--- config.mk ---
export PLATFORM = ihp-sg13g2
export DESIGN_NAME = pll_ctrl
export DESIGN_NICKNAME = d
export VERILOG_FILES = /design/src/rtl/pll_ctrl_pkg.sv /design/src/rtl/pll_ctrl_timer.sv /design/src/rtl/pll_ctrl.sv
export SDC_FILE = /design/constraint.sdc
export NUM_CORES = 1
export LEC_CHECK = 0
export ABC_AREA = 0
export BUFFER_PORTS_ARGS = -buffer_cell sg13g2_buf_2
export CAP_MARGIN = 25
export CORE_UTILIZATION = 40
export DETAILED_ROUTE_END_ITERATION = 16
export PLACE_DENSITY = 0.71
export SYNTH_ARGS = -nofsm -noshare
export SYNTH_HDL_FRONTEND = slang
export SYNTH_SLANG_ARGS = --single-unit
--- constraint.sdc ---
create_clock -name xo_clk -period 2.9 [get_ports xo_clk]
set_input_delay 0 -clock xo_clk [delete_from_list [all_inputs] [get_ports xo_clk]]
set_output_delay 0 -clock xo_clk [all_outputs]
set_load 0.01 [all_outputs]
--- src/rtl/pll_ctrl_pkg.sv ---
// Shared types and constants for the PLL controller: FSM states, ctrl_status codes,
// applied mul/div reset values and a counter-width helper.
package pll_ctrl_pkg;

  typedef enum logic [2:0] {
    ST_OFF,
    ST_PRST,
    ST_WAIT_LOCK,
    ST_RUN,
    ST_FAULT
  } state_e;

  typedef enum logic [1:0] {
    STATUS_OFF   = 2'b00,
    STATUS_RUN   = 2'b01,
    STATUS_BUSY  = 2'b10,
    STATUS_FAULT = 2'b11
  } status_e;

  localparam logic [7:0] MUL_RESET = 8'd1;
  localparam logic [7:0] DIV_RESET = 8'd1;

  // Bits needed to hold (max_count - 1); never less than one bit.
  function automatic int unsigned cnt_width(input int unsigned max_count);
    return (max_count > 1) ? $clog2(max_count) : 1;
  endfunction

  function automatic status_e status_of(input state_e st);
    case (st)
      ST_RUN:                return STATUS_RUN;
      ST_PRST, ST_WAIT_LOCK: return STATUS_BUSY;
      ST_FAULT:              return STATUS_FAULT;
      default:               return STATUS_OFF;
    endcase
  endfunction

endpackage

--- src/rtl/pll_ctrl_timer.sv ---
// Loadable down-counter shared by the PRST hold and the lock timeout.
// done_o is high whenever the count has reached zero; load takes priority over counting.
module pll_ctrl_timer #(
  parameter int unsigned WIDTH = 8
) (
  input  logic             clk_i,
  input  logic             reset_i,
  input  logic             load_i,
  input  logic [WIDTH-1:0] load_val_i,
  output logic             done_o
);

  logic [WIDTH-1:0] cnt_q, cnt_d;

  always_comb begin
    // NOTE: every combinational output gets a default first, so no path can infer a latch.
    cnt_d = cnt_q;
    if (load_i) begin
      cnt_d = load_val_i;
    end else if (cnt_q != '0) begin
      cnt_d = cnt_q - 1'b1;
    end
  end

  always_ff @(posedge clk_i) begin
    // NOTE: sequential state uses non-blocking assignments so every register samples pre-edge values.
    if (reset_i) begin
      cnt_q <= '0;
    end else begin
      cnt_q <= cnt_d;
    end
  end

  assign done_o = (cnt_q == '0);

endmodule

--- src/rtl/pll_ctrl.sv ---
// PLL bring-up controller: config handshake, reset/lock sequencing, lock-loss recovery and faults.
// Define PLL_CTRL_TIMEOUT_EN to bound each lock attempt by LOCK_TIMEOUT and retry up to MAX_RETRY times.
module pll_ctrl
  import pll_ctrl_pkg::*;
#(
  parameter int unsigned RESET_CYCLES = 4,
  parameter int unsigned LOCK_TIMEOUT = 64,
  parameter int unsigned MAX_RETRY    = 2
) (
  input  logic       xo_clk,
  input  logic       reset,
  input  logic       cfg_req,
  input  logic [7:0] cfg_mul,
  input  logic [7:0] cfg_div,
  input  logic       cfg_bypass,
  input  logic       disable_req,
  input  logic       pll_locked,
  input  logic       pll_error,
  output logic       pll_enable,
  output logic       pll_bypass,
  output logic       pll_reset,
  output logic [7:0] pll_mul,
  output logic [7:0] pll_div,
  output logic       clk_sel,
  output logic       cfg_ack,
  output logic       cfg_err,
  output logic [1:0] ctrl_status,
  output logic       fault_irq
);

  localparam int unsigned TIMER_W =
    cnt_width((RESET_CYCLES > LOCK_TIMEOUT) ? RESET_CYCLES : LOCK_TIMEOUT);
  localparam logic [TIMER_W-1:0] PRST_LOAD = TIMER_W'(RESET_CYCLES - 1);
  localparam logic [TIMER_W-1:0] WAIT_LOAD = TIMER_W'(LOCK_TIMEOUT - 1);

  state_e     state_q, state_d;
  logic [7:0] mul_q, mul_d;
  logic [7:0] div_q, div_d;
  logic       bypass_q, bypass_d;
  logic       enable_q, enable_d;
  logic       prst_q, prst_d;
  logic       sel_q, sel_d;
  logic       ack_q, ack_d;
  logic       err_q, err_d;
  status_e    status_q, status_d;
  logic       irq_q, irq_d;

  logic               take_cfg;
  logic               cfg_valid;
  logic               timer_load;
  logic [TIMER_W-1:0] timer_val;
  logic               timer_done;

`ifdef PLL_CTRL_TIMEOUT_EN
  localparam int unsigned RETRY_W = cnt_width(MAX_RETRY + 1);
  logic [RETRY_W-1:0] retry_q, retry_d;
`endif

  assign cfg_valid = (cfg_mul != 8'd0) && (cfg_div != 8'd0);

  always_comb begin
    state_d  = state_q;
    mul_d    = mul_q;
    div_d    = div_q;
    bypass_d = bypass_q;
    ack_d    = 1'b0;
    err_d    = 1'b0;
    take_cfg = 1'b0;
`ifdef PLL_CTRL_TIMEOUT_EN
    retry_d  = retry_q;
`endif

    if (disable_req) begin
      state_d = ST_OFF;
    end else begin
      case (state_q)
        ST_OFF, ST_FAULT: take_cfg = cfg_req;
        ST_PRST: begin
          if (timer_done) state_d = ST_WAIT_LOCK;
        end
        ST_WAIT_LOCK: begin
          if (pll_error) begin
            state_d = ST_FAULT;
          end else if (pll_locked) begin
            state_d = ST_RUN;
          end
`ifdef PLL_CTRL_TIMEOUT_EN
          else if (timer_done) begin
            if (retry_q < RETRY_W'(MAX_RETRY)) begin
              retry_d = retry_q + 1'b1;
              state_d = ST_PRST;
            end else begin
              state_d = ST_FAULT;
            end
          end
`endif
        end
        ST_RUN: begin
          // A pending request is served before lock loss; an error outranks both.
          if (pll_error) begin
            state_d = ST_FAULT;
          end else if (cfg_req) begin
            take_cfg = 1'b1;
          end else if (!pll_locked) begin
            state_d = ST_WAIT_LOCK;
`ifdef PLL_CTRL_TIMEOUT_EN
            retry_d = '0;
`endif
          end
        end
        default: state_d = ST_OFF;
      endcase
    end

    if (take_cfg) begin
      if (cfg_valid) begin
        ack_d    = 1'b1;
        mul_d    = cfg_mul;
        div_d    = cfg_div;
        bypass_d = cfg_bypass;
        state_d  = ST_PRST;
`ifdef PLL_CTRL_TIMEOUT_EN
        retry_d  = '0;
`endif
      end else begin
        err_d = 1'b1;
      end
    end

    // Outputs are registered from the next state so they line up with the state register.
    enable_d = (state_d == ST_PRST) || (state_d == ST_WAIT_LOCK) || (state_d == ST_RUN);
    prst_d   = (state_d == ST_PRST);
    sel_d    = (state_q == ST_RUN) && (state_d == ST_RUN) && !bypass_q;
    status_d = status_of(state_d);
    irq_d    = (state_d == ST_FAULT) && (state_q != ST_FAULT);

    timer_load = (state_d != state_q) &&
                 ((state_d == ST_PRST) || (state_d == ST_WAIT_LOCK));
    timer_val  = (state_d == ST_PRST) ? PRST_LOAD : WAIT_LOAD;
  end

  pll_ctrl_timer #(
    .WIDTH(TIMER_W)
  ) u_timer (
    .clk_i     (xo_clk),
    .reset_i   (reset),
    .load_i    (timer_load),
    .load_val_i(timer_val),
    .done_o    (timer_done)
  );

  always_ff @(posedge xo_clk) begin
    if (reset) begin
      state_q  <= ST_OFF;
      mul_q    <= MUL_RESET;
      div_q    <= DIV_RESET;
      bypass_q <= 1'b0;
      enable_q <= 1'b0;
      prst_q   <= 1'b1;
      sel_q    <= 1'b0;
      ack_q    <= 1'b0;
      err_q    <= 1'b0;
      status_q <= STATUS_OFF;
      irq_q    <= 1'b0;
    end else begin
      state_q  <= state_d;
      mul_q    <= mul_d;
      div_q    <= div_d;
      bypass_q <= bypass_d;
      enable_q <= enable_d;
      prst_q   <= prst_d;
      sel_q    <= sel_d;
      ack_q    <= ack_d;
      err_q    <= err_d;
      status_q <= status_d;
      irq_q    <= irq_d;
    end
  end

`ifdef PLL_CTRL_TIMEOUT_EN
  always_ff @(posedge xo_clk) begin
    if (reset) begin
      retry_q <= '0;
    end else begin
      retry_q <= retry_d;
    end
  end
`endif

  assign pll_enable  = enable_q;
  assign pll_bypass  = bypass_q;
  assign pll_reset   = prst_q;
  assign pll_mul     = mul_q;
  assign pll_div     = div_q;
  assign clk_sel     = sel_q;
  assign cfg_ack     = ack_q;
  assign cfg_err     = err_q;
  assign ctrl_status = status_q;
  assign fault_irq   = irq_q;

endmodule

--- ihp-sg13g2_excerpts/config.mk ---
# Excerpt of ihp-sg13g2/config.mk
# The design's config.mk overrides what is set with ?=.
export DONT_USE_CELLS += \
sg13g2_lgcp_1 \
sg13g2_sighold \
sg13g2_slgcp_1 \
sg13g2_dfrbp_2
export MIN_ROUTING_LAYER    ?= Metal2
export MAX_ROUTING_LAYER    ?= Metal5
--- ihp-sg13g2_excerpts/tech.lef ---
# Excerpt of ihp-sg13g2/lef/sg13g2_tech.lef
LAYER Metal1
  TYPE ROUTING ;
  DIRECTION HORIZONTAL ;
  PITCH 0.42 ;
  WIDTH 0.16 ;
END Metal1
LAYER Metal2
  TYPE ROUTING ;
  DIRECTION VERTICAL ;
  PITCH 0.48 ;
  WIDTH 0.20 ;
END Metal2
LAYER Metal3
  TYPE ROUTING ;
  DIRECTION HORIZONTAL ;
  PITCH 0.42 ;
  WIDTH 0.20 ;
END Metal3
LAYER Metal4
  TYPE ROUTING ;
  DIRECTION VERTICAL ;
  PITCH 0.48 ;
  WIDTH 0.20 ;
END Metal4
LAYER Metal5
  TYPE ROUTING ;
  DIRECTION HORIZONTAL ;
  PITCH 0.42 ;
  WIDTH 0.20 ;
END Metal5
# Excerpt of ihp-sg13g2/lef/sg13g2_stdcell.lef
SITE CoreSite
  CLASS CORE ;
  SIZE 0.48 BY 3.78 ;
END CoreSite
--- ihp-sg13g2_excerpts/setRC.tcl ---
# Excerpt of ihp-sg13g2/setRC.tcl
# Resistance in kohm and capacitance in pF, per um of wire. Final timing uses extracted values instead.
set_layer_rc -layer Metal2 -resistance 2.53519E-03 -capacitance 1.69121E-04
set_layer_rc -layer Metal3 -resistance 1.54329E-03 -capacitance 1.82832E-04
set_layer_rc -layer Metal4 -resistance 6.31424E-04 -capacitance 1.66454E-04
set_layer_rc -layer Metal5 -resistance 6.84051E-04 -capacitance 8.57431E-05
set_wire_rc -signal -resistance 2.07259E-03 -capacitance 1.73072E-04
set_wire_rc -clock -resistance 2.48603E-03 -capacitance 1.44812E-04
--- ihp-sg13g2_excerpts/cells.lib ---
/* An excerpt, not the whole library; the values are those that the flow read. Cells: for some kinds
   of gate, the type with the most instances after synthesis of the first run. It also covers part
   of the worst setup path after layout of the first run. Delay tables are given for some arcs of
   that path, cut to the rows and columns near its slews and loads. Of an arc's conditions, only
   those that set its delay on the path are kept. Other cells, attributes and tables are omitted. */
/* ihp-sg13g2/lib/sg13g2_stdcell_typ_1p20V_25C.lib */
library (sg13g2_stdcell_typ_1p20V_25C) {
  delay_model : table_lookup;
  capacitive_load_unit (1,pf);
  leakage_power_unit : "1pW";
  time_unit : "1ns";
  voltage_unit : "1V";
  nom_temperature : 25;
  nom_voltage : 1.2;
  operating_conditions (sg13g2_stdcell_typ_1p20V_25C) {
    process : 1;
    temperature : 25;
    voltage : 1.2;
  }
  lu_table_template (TIMING_DELAY_7x7ds1) {
    variable_1 : input_net_transition;
    variable_2 : total_output_net_capacitance;
  }
  cell (sg13g2_a21o_1) {
    area : 12.7008;
    pin (X) {
      direction : "output";
      function : "((A1*A2)+B1)";
      timing () {
        related_pin : "A1";
        timing_sense : positive_unate;
        timing_type : combinational;
        when : "!B1";
        cell_fall (TIMING_DELAY_7x7ds1) {
          index_1 ("0.0186, 0.0966, 0.174, 0.3294");
          index_2 ("0.001, 0.0234");
          values ( \
            "0.0920313, 0.15567", \
            "0.121914, 0.18623", \
            "0.142003, 0.208081", \
            "0.171254, 0.24099" \
          );
        }
      }
    }
    pin (A1) {
      direction : "input";
      capacitance : 0.00271758;
    }
    pin (A2) {
      direction : "input";
      capacitance : 0.00280734;
    }
    pin (B1) {
      direction : "input";
      capacitance : 0.00263163;
    }
  }
  cell (sg13g2_a21oi_1) {
    area : 9.072;
    cell_leakage_power : 114.477;
    pin (Y) {
      direction : "output";
      function : "!((A1*A2)+B1)";
    }
    pin (A1) {
      direction : "input";
      capacitance : 0.00301392;
    }
    pin (A2) {
      direction : "input";
      capacitance : 0.00304949;
    }
    pin (B1) {
      direction : "input";
      capacitance : 0.00287829;
    }
  }
  cell (sg13g2_buf_1) {
    area : 7.2576;
    pin (X) {
      direction : "output";
      function : "A";
      timing () {
        related_pin : "A";
        timing_sense : positive_unate;
        timing_type : combinational;
        cell_fall (TIMING_DELAY_7x7ds1) {
          index_1 ("0.0186, 0.0966, 0.174, 0.3294");
          index_2 ("0.001, 0.0234, 0.039, 0.0648");
          values ( \
            "0.0526983, 0.107891, 0.142774, 0.200168", \
            "0.0854813, 0.142136, 0.177085, 0.234525", \
            "0.105421, 0.163464, 0.198522, 0.256115", \
            "0.132725, 0.194589, 0.229552, 0.287209" \
          );
        }
      }
    }
    pin (A) {
      direction : "input";
      capacitance : 0.00226339;
    }
  }
  cell (sg13g2_dfrbpq_1) {
    area : 48.9888;
    cell_leakage_power : 510.516;
    pin (Q) {
      direction : "output";
      function : "IQ";
      timing () {
        related_pin : "CLK";
        timing_sense : non_unate;
        timing_type : rising_edge;
        cell_fall (TIMING_DELAY_7x7ds1) {
          index_1 ("0.0186, 0.0966, 0.174");
          index_2 ("0.001, 0.0234");
          values ( \
            "0.154285, 0.209118", \
            "0.191894, 0.246853", \
            "0.217177, 0.272107" \
          );
        }
      }
    }
    pin (CLK) {
      direction : "input";
      capacitance : 0.00276968;
    }
    pin (D) {
      direction : "input";
      capacitance : 0.00141962;
    }
    pin (RESET_B) {
      direction : "input";
      capacitance : 0.00508666;
    }
    ff (IQ,IQN) {
      clear : "RESET_B'";
      clocked_on : "CLK";
      next_state : "D";
    }
  }
  cell (sg13g2_nand2_1) {
    area : 7.2576;
    cell_leakage_power : 81.2456;
    pin (Y) {
      direction : "output";
      function : "!(A*B)";
    }
    pin (A) {
      direction : "input";
      capacitance : 0.00288593;
    }
    pin (B) {
      direction : "input";
      capacitance : 0.00297812;
    }
  }
  cell (sg13g2_nand3_1) {
    area : 9.072;
    pin (Y) {
      direction : "output";
      function : "!(A*B*C)";
      timing () {
        related_pin : "B";
        timing_sense : negative_unate;
        timing_type : combinational;
        cell_fall (TIMING_DELAY_7x7ds1) {
          index_1 ("0.0966, 0.174");
          index_2 ("0.001, 0.0234");
          values ( \
            "0.0793009, 0.223065", \
            "0.0964369, 0.254611" \
          );
        }
      }
    }
    pin (A) {
      direction : "input";
      capacitance : 0.00287977;
    }
    pin (B) {
      direction : "input";
      capacitance : 0.00300949;
    }
    pin (C) {
      direction : "input";
      capacitance : 0.00297917;
    }
  }
  cell (sg13g2_nor2_1) {
    area : 7.2576;
    cell_leakage_power : 82.9235;
    pin (Y) {
      direction : "output";
      function : "!(A+B)";
    }
    pin (A) {
      direction : "input";
      capacitance : 0.00304068;
    }
    pin (B) {
      direction : "input";
      capacitance : 0.00291906;
    }
  }
  cell (sg13g2_o21ai_1) {
    area : 9.072;
    pin (Y) {
      direction : "output";
      function : "!((A1+A2)*B1)";
      timing () {
        related_pin : "A1";
        timing_sense : negative_unate;
        timing_type : combinational;
        cell_rise (TIMING_DELAY_7x7ds1) {
          index_1 ("0.0186, 0.0966");
          index_2 ("0.001, 0.0234");
          values ( \
            "0.0668415, 0.223627", \
            "0.0953483, 0.256032" \
          );
        }
      }
    }
    pin (A1) {
      direction : "input";
      capacitance : 0.00337155;
    }
    pin (A2) {
      direction : "input";
      capacitance : 0.0033406;
    }
    pin (B1) {
      direction : "input";
      capacitance : 0.00320963;
    }
  }
}
Yosys cells after proc, flatten, opt, wreduce, memory -nomap -nowiden
Cells that the tools add are included.
{"block": "op_classes", "n_reduce_logical": 18, "magnitude_cmp": 0, "div": 0, "shift": 0, "bitwise_logic": 1, "n_eq_ne": 10, "muxes": 20, "n_addsub": 1, "multipliers": 0}
{"op": "$mux W3", "count": 9}
{"op": "$mux W6", "count": 3}
{"op": "$reduce_bool A8 Y1", "count": 2}
{"op": "$eq A3 B2 Y1 const B", "count": 4}
{"op": "$pmux W3 S4", "count": 1}
{"op": "$eq A3 B1 Y1 const B", "count": 2}
{"op": "$eq A3 B3 Y1 const B", "count": 2}
{"op": "$logic_not A6 Y1", "count": 1}
{"op": "$pmux W2 S3", "count": 1}
{"op": "$reduce_bool A6 Y1", "count": 1}
{"op": "$reduce_or A2 Y1", "count": 3}
{"op": "$sub A6 B1 Y6 const B", "count": 1}
{"op": "$logic_and A1 B1 Y1", "count": 5}
{"op": "$mux W1", "count": 5}
{"op": "$logic_not A3 Y1", "count": 1}
{"op": "$ne A3 B3 Y1", "count": 1}
{"op": "$ne A3 B3 Y1 const B", "count": 1}
{"op": "$logic_or A1 B1 Y1", "count": 2}
{"op": "$pmux W1 S2", "count": 1}
{"op": "$reduce_and A2 Y1", "count": 1}
{"op": "$reduce_bool A2 Y1", "count": 1}
{"op": "$logic_not A1 Y1", "count": 1}
{"op": "$not A1 Y1", "count": 1}
{"block": "word_totals", "regBits": 34, "word_cells": 62, "mem_bits_rw": 0, "romBits": 0, "n_memories": 0, "in_bits": 23, "latchBits": 0}

Longest topological paths before layout
Gate-level depths: netlist of the first run.
{"block": "depth", "ltp_word": 11, "ltp_mapped": 9, "mapped_depth_nobuf": 7}

Modules after synthesis
A second synthesis of the first run with hierarchy kept.
{"block": "hier_totals", "hier_cells": 183, "hier_area_um2": 3345.6}
{"mod": "pll_ctrl", "area_per_inst_um2": 2743.3, "cells_each": 144, "seq_area_each_um2": 1371.7, "instances": 1}
{"mod": "pll_ctrl_timer", "area_per_inst_um2": 602.3, "cells_each": 39, "seq_area_each_um2": 293.9, "instances": 1}

Worst setup path before layout of the first run
OpenSTA, ideal clock, no wires.
{"block": "synth_path", "kind": "register -> register", "start": "register u_timer.cnt_q[0]", "end": "register u_timer.cnt_q[4]", "n_path_buf": 0, "setup_ns": 0.138, "path_slack_ns": 1.400, "path_stages_with_launch": 8, "period_less_slack_ns": 1.500, "arrival_time_ns": 1.362, "path_cell_list": "dfrbpq_1 > or4_2 > nor3_2 > a22oi_1 > or4_1 > mux2_2 > or2_2 > a221oi_1"}
{"block": "synth_via", "elab_chain_cells": 10, "word_cells_on_any_way": 17, "classes_between": "add/sub: 1; eq/ne: 3; mux: 8; reduce/logical: 5"}
{"element": "from (decl)", "line_no": "pll_ctrl_timer.sv:13", "rtl": "logic [WIDTH-1:0] cnt_q, cnt_d;"}
{"element": "from (signal assigned)", "line_no": "pll_ctrl_timer.sv:30", "rtl": "cnt_q <= cnt_d;"}
{"element": "$logic_not A6 Y1", "line_no": "pll_ctrl_timer.sv:34", "rtl": "assign done_o = (cnt_q == '0);"}
{"element": "$mux W3", "line_no": "pll_ctrl.sv:79", "rtl": "if (timer_done) state_d = ST_WAIT_LOCK;"}
{"element": "$pmux W3 S4", "line_no": "pll_ctrl.sv:76", "rtl": "case (state_q)"}
{"element": "$mux W3", "line_no": "pll_ctrl.sv:73", "rtl": "if (disable_req) begin"}
{"element": "$mux W3", "line_no": "pll_ctrl.sv:116", "rtl": "if (cfg_valid) begin"}
{"element": "$mux W3", "line_no": "pll_ctrl.sv:115", "rtl": "if (take_cfg) begin"}
{"element": "$eq A3 B1 Y1 or $eq A3 B2 Y1 (tied branches)", "line_no": "pll_ctrl.sv:138, pll_ctrl.sv:139"}
{"element": "$logic_or A1 B1 Y1", "line_no": "pll_ctrl.sv:138", "rtl": "((state_d == ST_PRST) || (state_d == ST_WAIT_LOCK));"}
{"element": "$logic_and A1 B1 Y1", "line_no": "pll_ctrl.sv:137", "rtl": "timer_load = (state_d != state_q) &&"}
{"element": "$mux W6 or $reduce_bool A2 Y1 (tied branches)"}
Several ways; a longest one is shown, not always the timed one. The select of a mux whose other input is x is not followed.
A chain may end at the register's enable or synchronous reset.

Final worst setup path of the first run
{"block": "layout_path", "start": "register state_q[2]", "end": "register u_timer.cnt_q[3]"}
{"block": "layout_via", "elab_chain_cells": 11, "word_cells_on_any_way": 26, "classes_between": "eq/ne: 7; mux: 14; reduce/logical: 5"}
{"element": "from (decl)", "line_no": "pll_ctrl.sv:36", "rtl": "state_e state_q, state_d;"}
{"element": "from (signal assigned)", "line_no": "pll_ctrl.sv:166", "rtl": "state_q <= state_d;"}
{"element": "$mux W3", "line_no": "pll_ctrl.sv:104", "rtl": "end else if (!pll_locked) begin"}
{"element": "$mux W3", "line_no": "pll_ctrl.sv:102", "rtl": "end else if (cfg_req) begin"}
{"element": "$mux W3", "line_no": "pll_ctrl.sv:100", "rtl": "if (pll_error) begin"}
{"element": "$pmux W3 S4", "line_no": "pll_ctrl.sv:76"}
{"element": "$mux W3", "line_no": "pll_ctrl.sv:73"}
{"element": "$mux W3", "line_no": "pll_ctrl.sv:116"}
{"element": "$mux W3", "line_no": "pll_ctrl.sv:115"}
{"element": "$eq A3 B1 Y1 or $eq A3 B2 Y1 (tied branches)", "line_no": "pll_ctrl.sv:138, pll_ctrl.sv:139"}
{"element": "$logic_or A1 B1 Y1", "line_no": "pll_ctrl.sv:138"}
{"element": "$logic_and A1 B1 Y1", "line_no": "pll_ctrl.sv:137"}
{"element": "$mux W6 or $reduce_bool A2 Y1 (tied branches)"}
Several ways; a longest one is shown, not always the timed one.

Use of the excerpt's cells after synthesis of the first run
{"lib_cell": "dfrbpq_1", "count": 34, "area_um2": 1665.6}
{"lib_cell": "nand2_1", "count": 33, "area_um2": 239.5}
{"lib_cell": "a21oi_1", "count": 29, "area_um2": 263.1}
{"lib_cell": "nor2_1", "count": 16, "area_um2": 116.1}
{"lib_cell": "o21ai_1", "count": 9, "area_um2": 81.6}
{"lib_cell": "buf_1", "count": 6, "area_um2": 43.5}
{"lib_cell": "a21o_1", "count": 2, "area_um2": 25.4}
{"lib_cell": "nand3_1", "count": 2, "area_um2": 18.1}
{"lib_cell": "other types (22)", "count": 59, "area_um2": 640.4}
{"lib_cell": "total", "count": 190, "area_um2": 3093.4}

Cell delays on the worst setup path of the routed design of the first run
With extracted wires. A load is pins plus wire; the timer also models wire resistance, so a delay can differ from the table's value at that load.
{"block": "layout_launch", "kind": "register -> register", "launch_clock_arrival_ns": 0.2264}
{"lib_cell": "dfrbpq_1", "arc": "CLK to Q", "edge_in_out": "rise to fall", "wire_delay_in_ns": 0.0000, "input_slew_ns": 0.0399, "output_load_pF": 0.0177, "arc_delay_ns": 0.2054}
{"lib_cell": "buf_1", "arc": "A to X", "edge_in_out": "fall to fall", "wire_delay_in_ns": 0.0001, "input_slew_ns": 0.0622, "output_load_pF": 0.0184, "arc_delay_ns": 0.1144}
{"lib_cell": "nand2b_1", "arc": "A_N to Y", "edge_in_out": "fall to fall", "wire_delay_in_ns": 0.0002, "input_slew_ns": 0.0658, "output_load_pF": 0.0126, "arc_delay_ns": 0.1320}
{"lib_cell": "o21ai_1", "arc": "A1 to Y", "edge_in_out": "fall to rise", "wire_delay_in_ns": 0.0001, "input_slew_ns": 0.0960, "output_load_pF": 0.0131, "arc_delay_ns": 0.1819}
{"lib_cell": "nand3_1", "arc": "B to Y", "edge_in_out": "rise to fall", "wire_delay_in_ns": 0.0001, "input_slew_ns": 0.1611, "output_load_pF": 0.0123, "arc_delay_ns": 0.1720}
{"lib_cell": "buf_1", "arc": "A to X", "edge_in_out": "fall to fall", "wire_delay_in_ns": 0.0001, "input_slew_ns": 0.1334, "output_load_pF": 0.0315, "arc_delay_ns": 0.1704}
{"lib_cell": "a21o_1", "arc": "A1 to X", "edge_in_out": "fall to fall", "wire_delay_in_ns": 0.0002, "input_slew_ns": 0.1040, "output_load_pF": 0.0037, "arc_delay_ns": 0.1316}
{"lib_cell": "a221oi_1", "arc": "B2 to Y", "edge_in_out": "fall to rise", "wire_delay_in_ns": 0.0000, "input_slew_ns": 0.0295, "output_load_pF": 0.0225, "arc_delay_ns": 0.3030}
{"lib_cell": "or2_2", "arc": "B to X", "edge_in_out": "rise to rise", "wire_delay_in_ns": 0.0003, "input_slew_ns": 0.3348, "output_load_pF": 0.0214, "arc_delay_ns": 0.2021}
{"lib_cell": "a221oi_1", "arc": "A2 to Y", "edge_in_out": "rise to fall", "wire_delay_in_ns": 0.0003, "input_slew_ns": 0.0643, "output_load_pF": 0.0029, "arc_delay_ns": 0.0832}
{"block": "layout_path_end", "arrival_time_ns": 1.9239, "t_required_ns": 2.9875, "path_slack_ns": 1.0636}

==> impl_metrics.json, run 1 <==
{
  "status": "completed",
  "fin_util_pct": 57.4,
  "synth.distinct_cells": 30,
  "synth_seq_cells": 34,
  "cap_violations": 0,
  "r2r_slack_ns": 1.06,
  "setup.worst_path.start": "state_q[2]",
  "rsz0062_at_grt": "false",
  "grt_pass1_vias": 1618,
  "wl_metal4_um": 128,
  "n_antenna_cell": 0,
  "antenna_found_initial": 0,
  "cp-start-kind": "flip-flop",
  "hold_depth": 4,
  "reg2reg_from": "state_q[2]",
  "clk_pin_slew_ns": 0.04,
  "final_layout_size_suffix_gt1_share_pct": 20.2,
  "synth_area_sq_mm": 0.00309,
  "wl_mm": 6.46,
  "topRoutingLayerUsed": "Metal4",
  "wire_per_inst_um": 21.4,
  "rr_worst_depth": 9,
  "p_leak_uw": 0.216,
  "vias": 1591,
  "setup_viol": 0,
  "gp_congestion": 0.555,
  "synthCells": 190,
  "core_sq_mm": 0.00726,
  "timing.rr.end": "u_timer.cnt_q[3]",
  "fin_crit_ns": 1.84,
  "hp-class": "primary input to flip-flop",
  "skew_ns": 0.00417,
  "rows": 22,
  "track_usage_pct": 6.19,
  "p_per_area_mw_per_mm2": 278,
  "grt_max_degree": 9,
  "clkLatencyLatePin_ns": 0.23,
  "seq_area_frac_synth_pct": 53.8,
  "first_pass_iters": 4,
  "nWellTaps": 0,
  "drv_fanout": 0,
  "wl_metal2_mm": 3.67,
  "die_height_um": 123,
  "cp.required_ns": 2.99,
  "metal3WireLength_mm": 2.66,
  "relSlewSlack_pct": 86.6,
  "fmax_mhz": 545,
  "critical_path_arrival_ns": 1.92,
  "drtIter0Drc": 84,
  "vias_per_cell": 5.27,
  "grt.overflow.total": 0,
  "fp.dieW_um": 123,
  "start_util_pct": 42.6,
  "peakVddDrop_uv": 2240,
  "fin_nets": 321,
  "portBuffers": 47,
  "dieArea_sq_mm": 0.0151,
  "dp_hpwl_mm": 4.84,
  "worstSetupPathType": "flip-flop to flip-flop",
  "min_from": "disable_req",
  "min_to": "ctrl_status[0]",
  "drc": 0,
  "cts_root_buffer": "buf_4",
  "area_growth_pct": 34.8,
  "fin_crit_sh_pct": 63.3,
  "syn_area_per_cell_sq_um": 16.3,
  "cts.htree.levels": 3,
  "hold_violations": 0,
  "synth_flop_cell": "dfrbpq_1",
  "ctsLongestPathBuffers": 2,
  "critPathCaptureType": "flip-flop",
  "num_io_pins": 48,
  "cp_max_fo": 8,
  "ant_nets": 0,
  "cts_buffers": 9,
  "cts.sinks": 34,
  "worstMarginPinSlew_ns": 0.335,
  "cts_tree": "done",
  "tns_ns": 0,
  "ys_warn_count": 1,
  "grt_pass1_wl_mm": 10.5,
  "finalMaxSlewViolations": 0,
  "fill_cells": 397
}
## flip-flops by register name, indices dropped and copies added (netlist names)
| register | cells |
|---|---|
| ctrl_status | 2 |
| pll_mul | 8 |
| pll_bypass | 1 |
| pll_div | 8 |
| fault_irq | 1 |
| pll_enable | 1 |
| state_q | 3 |
| pll_reset | 1 |
| u_timer.cnt_q | 6 |
| clk_sel | 1 |
| cfg_ack | 1 |
| cfg_err | 1 |
## synthesized netlist by cell type (2+ instances only)
cell       n  area share (%)
o21ai_1    9             2.6
nor2_1    16             3.8
nand2b_1   6             1.8
nor2b_1    2            0.59
xor2_1     2            0.94
nor4_1     5             1.8
nor3_1     8             2.3
a21o_1     2            0.82
inv_1      6             1.1
a22oi_1    3             1.1
buf_4      2            0.94
buf_2      3            0.88
mux2_1     2             1.2
a221oi_1   4             1.9
nand2_1   33             7.7
or2_1      4             1.2
dfrbpq_1  34              54
and3_1     3             1.2
a21oi_1   29             8.5
nand3_1    2            0.59
buf_1      6             1.4
## power by group
part	switching [uW]	total, uW	internal (uW)
clock	120	240	120
combinational	113	210	96.8
sequential	20.0	709	689
total	253	1160	906
## cell type report
cell class	count	area (sq um)	area share, %
Multi-Input combinational cell	138	1290	30.9
Clock inverter	6	32.7	0.783
Inverter	6	32.7	0.783
Tie cell	34	247	5.92
Sequential cell	34	1670	39.9
Clock buffer	9	131	3.13
Timing Repair Buffer	75	775	18.6
## per-stage QoR
| step | power, uW | area (sq um) | worst slack [ns] | hold WS [ns] | cells |
|---|---|---|---|---|---|
| CTS | 1160 | 4170 | 1.11 | 0.0163 | 302 |
| detailed placement | 910 | 3750 | 1.12 | 0.171 | 271 |
| finish | 1160 | 4170 | 1.06 | 0.0220 | 302 |
| global placement | 907 | 3750 | 1.20 | 0.166 | 271 |
| global route | 1220 | 4170 | 0.899 | 0.0129 | 302 |
| floorplan | 851 | 3330 | 1.40 | 0.103 | 223 |
## how the worst max path moves through the flow
| stage | to | cells past startpoint | slack (ns) |
|---|---|---|---|
| 3_3_place_gp | u_timer.cnt_q[3] | 9 | 1.20 |
| 2_1_floorplan | u_timer.cnt_q[4] | 7 | 1.40 |
| 3_5_place_dp | u_timer.cnt_q[3] | 9 | 1.12 |
| 4_1_cts | u_timer.cnt_q[3] | 9 | 1.11 |
| 6_report | u_timer.cnt_q[3] | 9 | 1.06 |
| 5_1_grt | u_timer.cnt_q[3] | 9 | 0.90 |
## metal layers
metal   GRT usage [%]  up-vias
Metal5              0        -
Metal4              0        0
Metal3           8.84       30
Metal2           17.0      692
Metal1              -      869
## layout by cell type, fill, tap and decap left out, types with 2 or more instances in the layout
cell type / instances
o21ai_1: 9
xor2_1: 2
a21o_1: 2
buf_4: 9
inv_1: 12
tiehi: 34
nor3_1: 8
and3_1: 3
nor4_1: 5
a22oi_1: 3
a21oi_1: 29
nand3_1: 2
mux2_1: 2
nand2b_1: 6
dfrbpq_1: 34
nand2_1: 33
buf_2: 47
or2_1: 4
buf_1: 12
a221oi_1: 4
nor2_1: 16
dlygate4sd3_1: 16
nor2b_1: 2
## kinds of logic (layout without fill, tap and decap cells)
family | count (synthesis) | after routing | synth area share [%]
other cells | 1 | 34 | 0.235
buf+inv | 17 | 96 | 4.28
simple gates | 86 | 86 | 24.0
compound gates | 47 | 47 | 14.9
flops | 34 | 34 | 53.8
xor+xnor | 2 | 2 | 0.938
mux | 3 | 3 | 1.82
## timing repair
action | in CTS | in global routing
setup buffers | 0 | 0
endpoints found under the hold margin | 16 | 0
gates resized for setup | 0 | 0
hold buffers | 16 | 0
endpoints found under the setup margin | 0 | 0
## worst max-delay path: stages, from the launching register on
cell	delay, ns
dfrbpq_1	0.21
buf_1	0.11
nand2b_1	0.13
o21ai_1	0.18
nand3_1	0.17
buf_1	0.17
a21o_1	0.13
a221oi_1	0.30
or2_2	0.20
a221oi_1	0.08
Note: power is estimated with default switching activity, not from simulation.
==> run 2, diff against run 1 <==
==> constraint.sdc (replaced) <==
create_clock -name xo_clk -period 1.85 [get_ports xo_clk]
set_input_delay 0 -clock xo_clk [delete_from_list [all_inputs] [get_ports xo_clk]]
set_output_delay 0 -clock xo_clk [all_outputs]
set_load 0.01 [all_outputs]
==> impl_metrics.json, run 2 (synthesis results as in run 1) <==
{
  "critPathBufInv": 2,
  "rows": 22,
  "worstMarginPinSlew_ns": 0.310,
  "min_from": "cfg_div[0]",
  "critical_path.cell_chain": "nand2b_1, o21ai_1, nand3_1, buf_1, a21oi_1, a221oi_1, buf_2, or2_2, a221oi_1",
  "setup.worst_path.start": "state_q[0]",
  "cts.sinks": 34,
  "ant_nets": 0,
  "critPathCaptureType": "flip-flop",
  "r2r_slack_ns": 0.15,
  "vias": 1636,
  "place_inst": 273,
  "worstSetupPathType": "flip-flop to flip-flop",
  "p_per_area_mw_per_mm2": 428,
  "cts_root_buffer": "buf_4",
  "cap_violations": 0,
  "cp_max_fo": 8,
  "fin_crit_ns": 1.70,
  "grt_max_degree": 9,
  "seqCellArea_sq_mm": 0.00167,
  "relSlewSlack_pct": 87.6,
  "fp.dieW_um": 123,
  "skew_ns": 0.00377,
  "slowest_stage": "nand3_1",
  "vias_per_cell": 5.26,
  "drc": 0,
  "clkLatencyLatePin_ns": 0.23,
  "antenna_found_initial": 0,
  "cts.htree.levels": 3,
  "ctsLongestPathBuffers": 2,
  "cp_top_family": "simple AND/OR/NAND/NOR gates",
  "metal3WireLength_mm": 2.70,
  "clkPwrFrac_pct": 20.2,
  "final_cell_mix": "buf_2, tiehi, nand2_1, dfrbpq_1, a21oi_1",
  "wl_metal2_mm": 3.72,
  "cp_slowest_stage_delay_ns": 0.30,
  "drv_fanout": 0,
  "fmax_mhz": 589,
  "p_comb_share_pct": 18.6,
  "final_layout_size_suffix_gt1_share_pct": 20.3,
  "nWellTaps": 0,
  "start_util_pct": 42.6,
  "intPower_uw": 1430,
  "num_io_pins": 48,
  "n_antenna_cell": 0,
  "setup_viol": 0,
  "portBuffers": 47,
  "cp-start-kind": "flip-flop",
  "critical_path_arrival_ns": 1.79,
  "finalMaxSlewViolations": 0,
  "swShare_pct": 21.5,
  "p_leak_uw": 0.209,
  "grt.overflow.total": 0,
  "drtIter0Drc": 173,
  "fill_cells": 404,
  "hold_violations": 0,
  "wire_per_inst_um": 21.3,
  "fin_crit_sh_pct": 91.8,
  "cpMostUsedCell": "a221oi_1",
  "power_frac_seq_pct": 61.2,
  "fin_nets": 330,
  "wl_mm": 6.62,
  "wl_metal4_um": 199,
  "p_switching_uw": 392,
  "gp_congestion": 0.551,
  "cts_tree": "done",
  "cp.required_ns": 1.94,
  "reg2reg_from": "state_q[0]",
  "dp_hpwl_mm": 4.92,
  "die_height_um": 123,
  "area_growth_pct": 37.4,
  "grt_pass1_vias": 1656,
  "track_usage_pct": 6.24,
  "core_sq_mm": 0.00726,
  "mostFrequentLayoutCell": "buf_2",
  "hold_slack_ns": 0.0301,
  "rr_worst_depth": 9,
  "multi_input_area_sq_mm": 0.00129,
  "clk_pin_slew_ns": 0.04,
  "hold_depth": 3,
  "first_pass_iters": 4,
  "dieArea_sq_mm": 0.0151,
  "finalPower_uw": 1820,
  "hp-class": "primary input to flip-flop",
  "instances_no_fill": 311,
  "timing.rr.end": "u_timer.cnt_q[3]",
  "grt_pass1_wl_mm": 10.6,
  "cts_buffers": 9,
  "peakVddDrop_uv": 2840,
  "status": "completed",
  "min_to": "pll_div[0]"
}
==> run 2: cell types whose count changed in the layout (fill, tap and decap cells not counted) <==
| cell | delta |
|---|---|
| buf_1 | +7 |
| dfrbpq_1 | -1 |
| buf_2 | +1 |
| dlygate4sd3_1 | +1 |
| dfrbpq_2 | +1 |
==> run 2: area by class of cell <==
cell class	count	area share (%)
multi-input combinational	138	30.3
clock buffer	9	3.07
tie	34	5.81
clock inverter	6	0.769
sequential	34	39.2
timing repair buffer	84	20.0
inverter	6	0.769
==> run 2: stage by stage <==
step	setup WS (ns)	instance area, sq um	util [%]	setup TNS (ns)
after floorplan	0.350	3330	-	0
after global placement	0.223	3760	51.8	0
after detailed placement	0.0834	3760	51.8	0
after CTS	0.0624	4200	57.8	0
after global routing	-0.00937	4250	58.5	-0.00937
final	0.152	4250	58.5	0
==> run 2: worst max path at each step <==
stage | to | depth (start not counted)
after detailed placement | u_timer.cnt_q[2] | 7
after global routing | u_timer.cnt_q[2] | 9
final | u_timer.cnt_q[3] | 9
after CTS | u_timer.cnt_q[2] | 7
after global placement | u_timer.cnt_q[3] | 7
after floorplan | u_timer.cnt_q[4] | 7
==> run 2: per-layer routing <==
| metal | up-vias | part of all wire [%] | global-route usage, % |
|---|---|---|---|
| Metal5 | - | 0 | 0 |
| Metal2 | 699 | 56 | 17.4 |
| Metal1 | 890 | - | - |
| Metal3 | 47 | 41 | 8.68 |
| Metal4 | 0 | 3.0 | 0 |
==> run 2: tightest hold or removal path, delay by kind of cell <==
| family | cells | cell delay, ns |
|---|---|---|
| buffers and inverters | 1 | 0.06 |
| muxes | 1 | 0.08 |
| and+or+nand+nor | 1 | 0.06 |
==> run 2: power groups by stage <==
stage | registers [uW] | clock network [uW] | logic (uW)
after detailed placement | 1120 | 0 | 304
after CTS | 1110 | 380 | 328
final | 1110 | 368 | 338
after global routing | 1120 | 411 | 374
after global placement | 1120 | 0 | 300
after floorplan | 1120 | 0 | 211
==> run 2: timing repair <==
item	4_1_cts	5_1_grt
resized for setup	0	1
setup endpoints to repair	0	6
hold buffers	17	0
endpoints found under the hold margin	16	0
setup buffers	0	6
==> run 3, diff against run 2 <==
--- a/config.mk
+++ b/config.mk
@@ -9,8 +9,11 @@
 export BUFFER_PORTS_ARGS = -buffer_cell sg13g2_buf_2
 export CAP_MARGIN = 25
 export CORE_UTILIZATION = 40
+export CTS_CLUSTER_DIAMETER = 60
 export DETAILED_ROUTE_END_ITERATION = 16
+export GPL_TIMING_DRIVEN = 0
 export PLACE_DENSITY = 0.71
+export SLEW_MARGIN = 10
 export SYNTH_ARGS = -nofsm -noshare
 export SYNTH_HDL_FRONTEND = slang
 export SYNTH_SLANG_ARGS = --single-unit
==> impl_metrics.json, run 3 (synthesis results as in run 1) <==
{
  "status": "completed",
  "p_leak_uw": 0.203,
  "finalMaxSlewViolations": 0,
  "rows": 22,
  "drtIter0Drc": 141,
  "setup_viol": 0,
  "place_inst": 278,
  "grt_pass1_vias": 1678,
  "fill_cells": 406,
  "gp_congestion": 0.552,
  "p_per_area_mw_per_mm2": 428,
  "nWellTaps": 0,
  "area_growth_pct": 39.9,
  "ant_nets": 0,
  "fmax_mhz": 581,
  "hold_violations": 0,
  "dp_hpwl_mm": 5.15,
  "drc": 0,
  "finalPower_uw": 1850,
  "cp.required_ns": 1.93,
  "grt_max_degree": 9,
  "worstMarginPinSlew_ns": 0.200,
  "skew_ns": 0.00405,
  "worstSetupPathType": "primary input to flip-flop",
  "fp.dieW_um": 123,
  "instances_no_fill": 317,
  "hp-class": "primary input to flip-flop",
  "start_util_pct": 42.6,
  "first_pass_iters": 4,
  "cp_slowest_stage_delay_ns": 0.36,
  "cts.htree.levels": 3,
  "fin_crit_ns": 1.72,
  "grt.overflow.total": 0,
  "seqCellArea_sq_mm": 0.00167,
  "core_sq_mm": 0.00726,
  "cp_max_fo": 6,
  "cts_tree": "done",
  "grt_pass1_wl_mm": 10.7,
  "slowest_stage": "dlygate4sd3_1",
  "cts.sinks": 34,
  "dieArea_sq_mm": 0.0151,
  "relSlewSlack_pct": 92.0,
  "vias": 1648,
  "final_cell_mix": "buf_2, dfrbpq_1, tiehi, nand2_1, a21oi_1",
  "drv_fanout": 0,
  "rsz0062_at_grt": "true",
  "critical_path.cell_chain": "dlygate4sd3_1, buf_2, nor4_1, a22oi_1, buf_1, and3_1, or4_1, mux2_2, or2_2, a221oi_1",
  "wire_per_inst_um": 21.6,
  "vias_per_cell": 5.20,
  "clk_pin_slew_ns": 0.04,
  "final_layout_size_suffix_gt1_share_pct": 22.1,
  "multi_input_area_sq_mm": 0.00131,
  "antenna_found_initial": 0,
  "cts_root_buffer": "buf_4",
  "n_antenna_cell": 0,
  "placed_cell_area_sq_mm": 0.00381,
  "cp-start-kind": "primary input",
  "track_usage_pct": 6.26,
  "critPathCaptureType": "flip-flop",
  "finalInstanceArea_sq_mm": 0.00433,
  "portBuffers": 45,
  "fin_util_pct": 59.6,
  "cts_buffers": 9,
  "critical_path_arrival_ns": 1.80,
  "hold_slack_ns": 0.0442,
  "mostFrequentLayoutCell": "buf_2",
  "cap_violations": 0,
  "peakVddDrop_uv": 2320,
  "fin_crit_sh_pct": 93.0,
  "wl_mm": 6.84,
  "ctsLongestPathBuffers": 2,
  "die_height_um": 123,
  "clkLatencyLatePin_ns": 0.22,
  "fin_nets": 336,
  "num_io_pins": 48
}
run 3: cell types whose count changed in the layout (fill, tap and decap cells not counted):
cell,delta
nand2_1,-1
buf_4,+2
dfrbpq_2,-1
nor4_2,+2
dlygate4sd3_1,-1
dfrbpq_1,+1
buf_2,+3
nor4_1,-2
buf_1,+2
nand2_2,+1
run 3: power breakdown:
| part | internal (uW) | switching (uW) |
|---|---|---|
| sequential | 1080 | 32.8 |
| combinational | 183 | 195 |
| clock | 188 | 175 |
run 3: cell type report:
class                      instances  area share [%]
sequential                        34            38.5
multi-input combinational        138            30.4
clock inverter                     6           0.755
buffer                            11            2.31
clock buffer                       9            3.02
tie                               34            5.70
timing repair buffer              79            18.6
inverter                           6           0.755
run 3: metal layers:
metal	GRT usage, %	routed length [um]
Metal3	8.84	2720
Metal4	0.0614	190
Metal2	17.3	3930
Metal5	0	0
run 3: through the flow:
stage               setup TNS [ns]  setup WS (ns)
floorplan                        0          0.350
detailed placement               0          0.110
global placement                 0          0.149
finish                           0          0.130
global route               -0.0146       -0.00922
CTS                              0         0.0563
run 3: repair_timing:
item / 4_1_cts / 5_1_grt
endpoints found under the setup margin: 0 / 15
hold endpoints to repair: 17 / 0
hold buffers: 16 / 0
resized for setup: 0 / 5
setup buffers: 0 / 8
run 3: worst max-delay path, delay by kind of cell:
| kind | cells | cell delay, ns |
|---|---|---|
| multiplexers | 1 | 0.21 |
| AO/OA/AOI/OAI | 2 | 0.30 |
| buffers and inverters | 3 | 0.54 |
| AND/OR/NAND/NOR | 4 | 0.74 |
run 3: path summary, 6_finish.rpt:
| check | startpoint | to | slack (ns) | cells after the start |
|---|---|---|---|---|
| setup / recovery | cfg_mul[3] | u_timer.cnt_q[3] | 0.13 | 10 |
| hold / removal | cfg_req | cfg_err | 0.04 | 4 |
| setup reg to reg | u_timer.cnt_q[1] | u_timer.cnt_q[3] | 0.13 | 7 |
| hold reg to reg | state_q[2] | fault_irq | 0.26 | 1 |
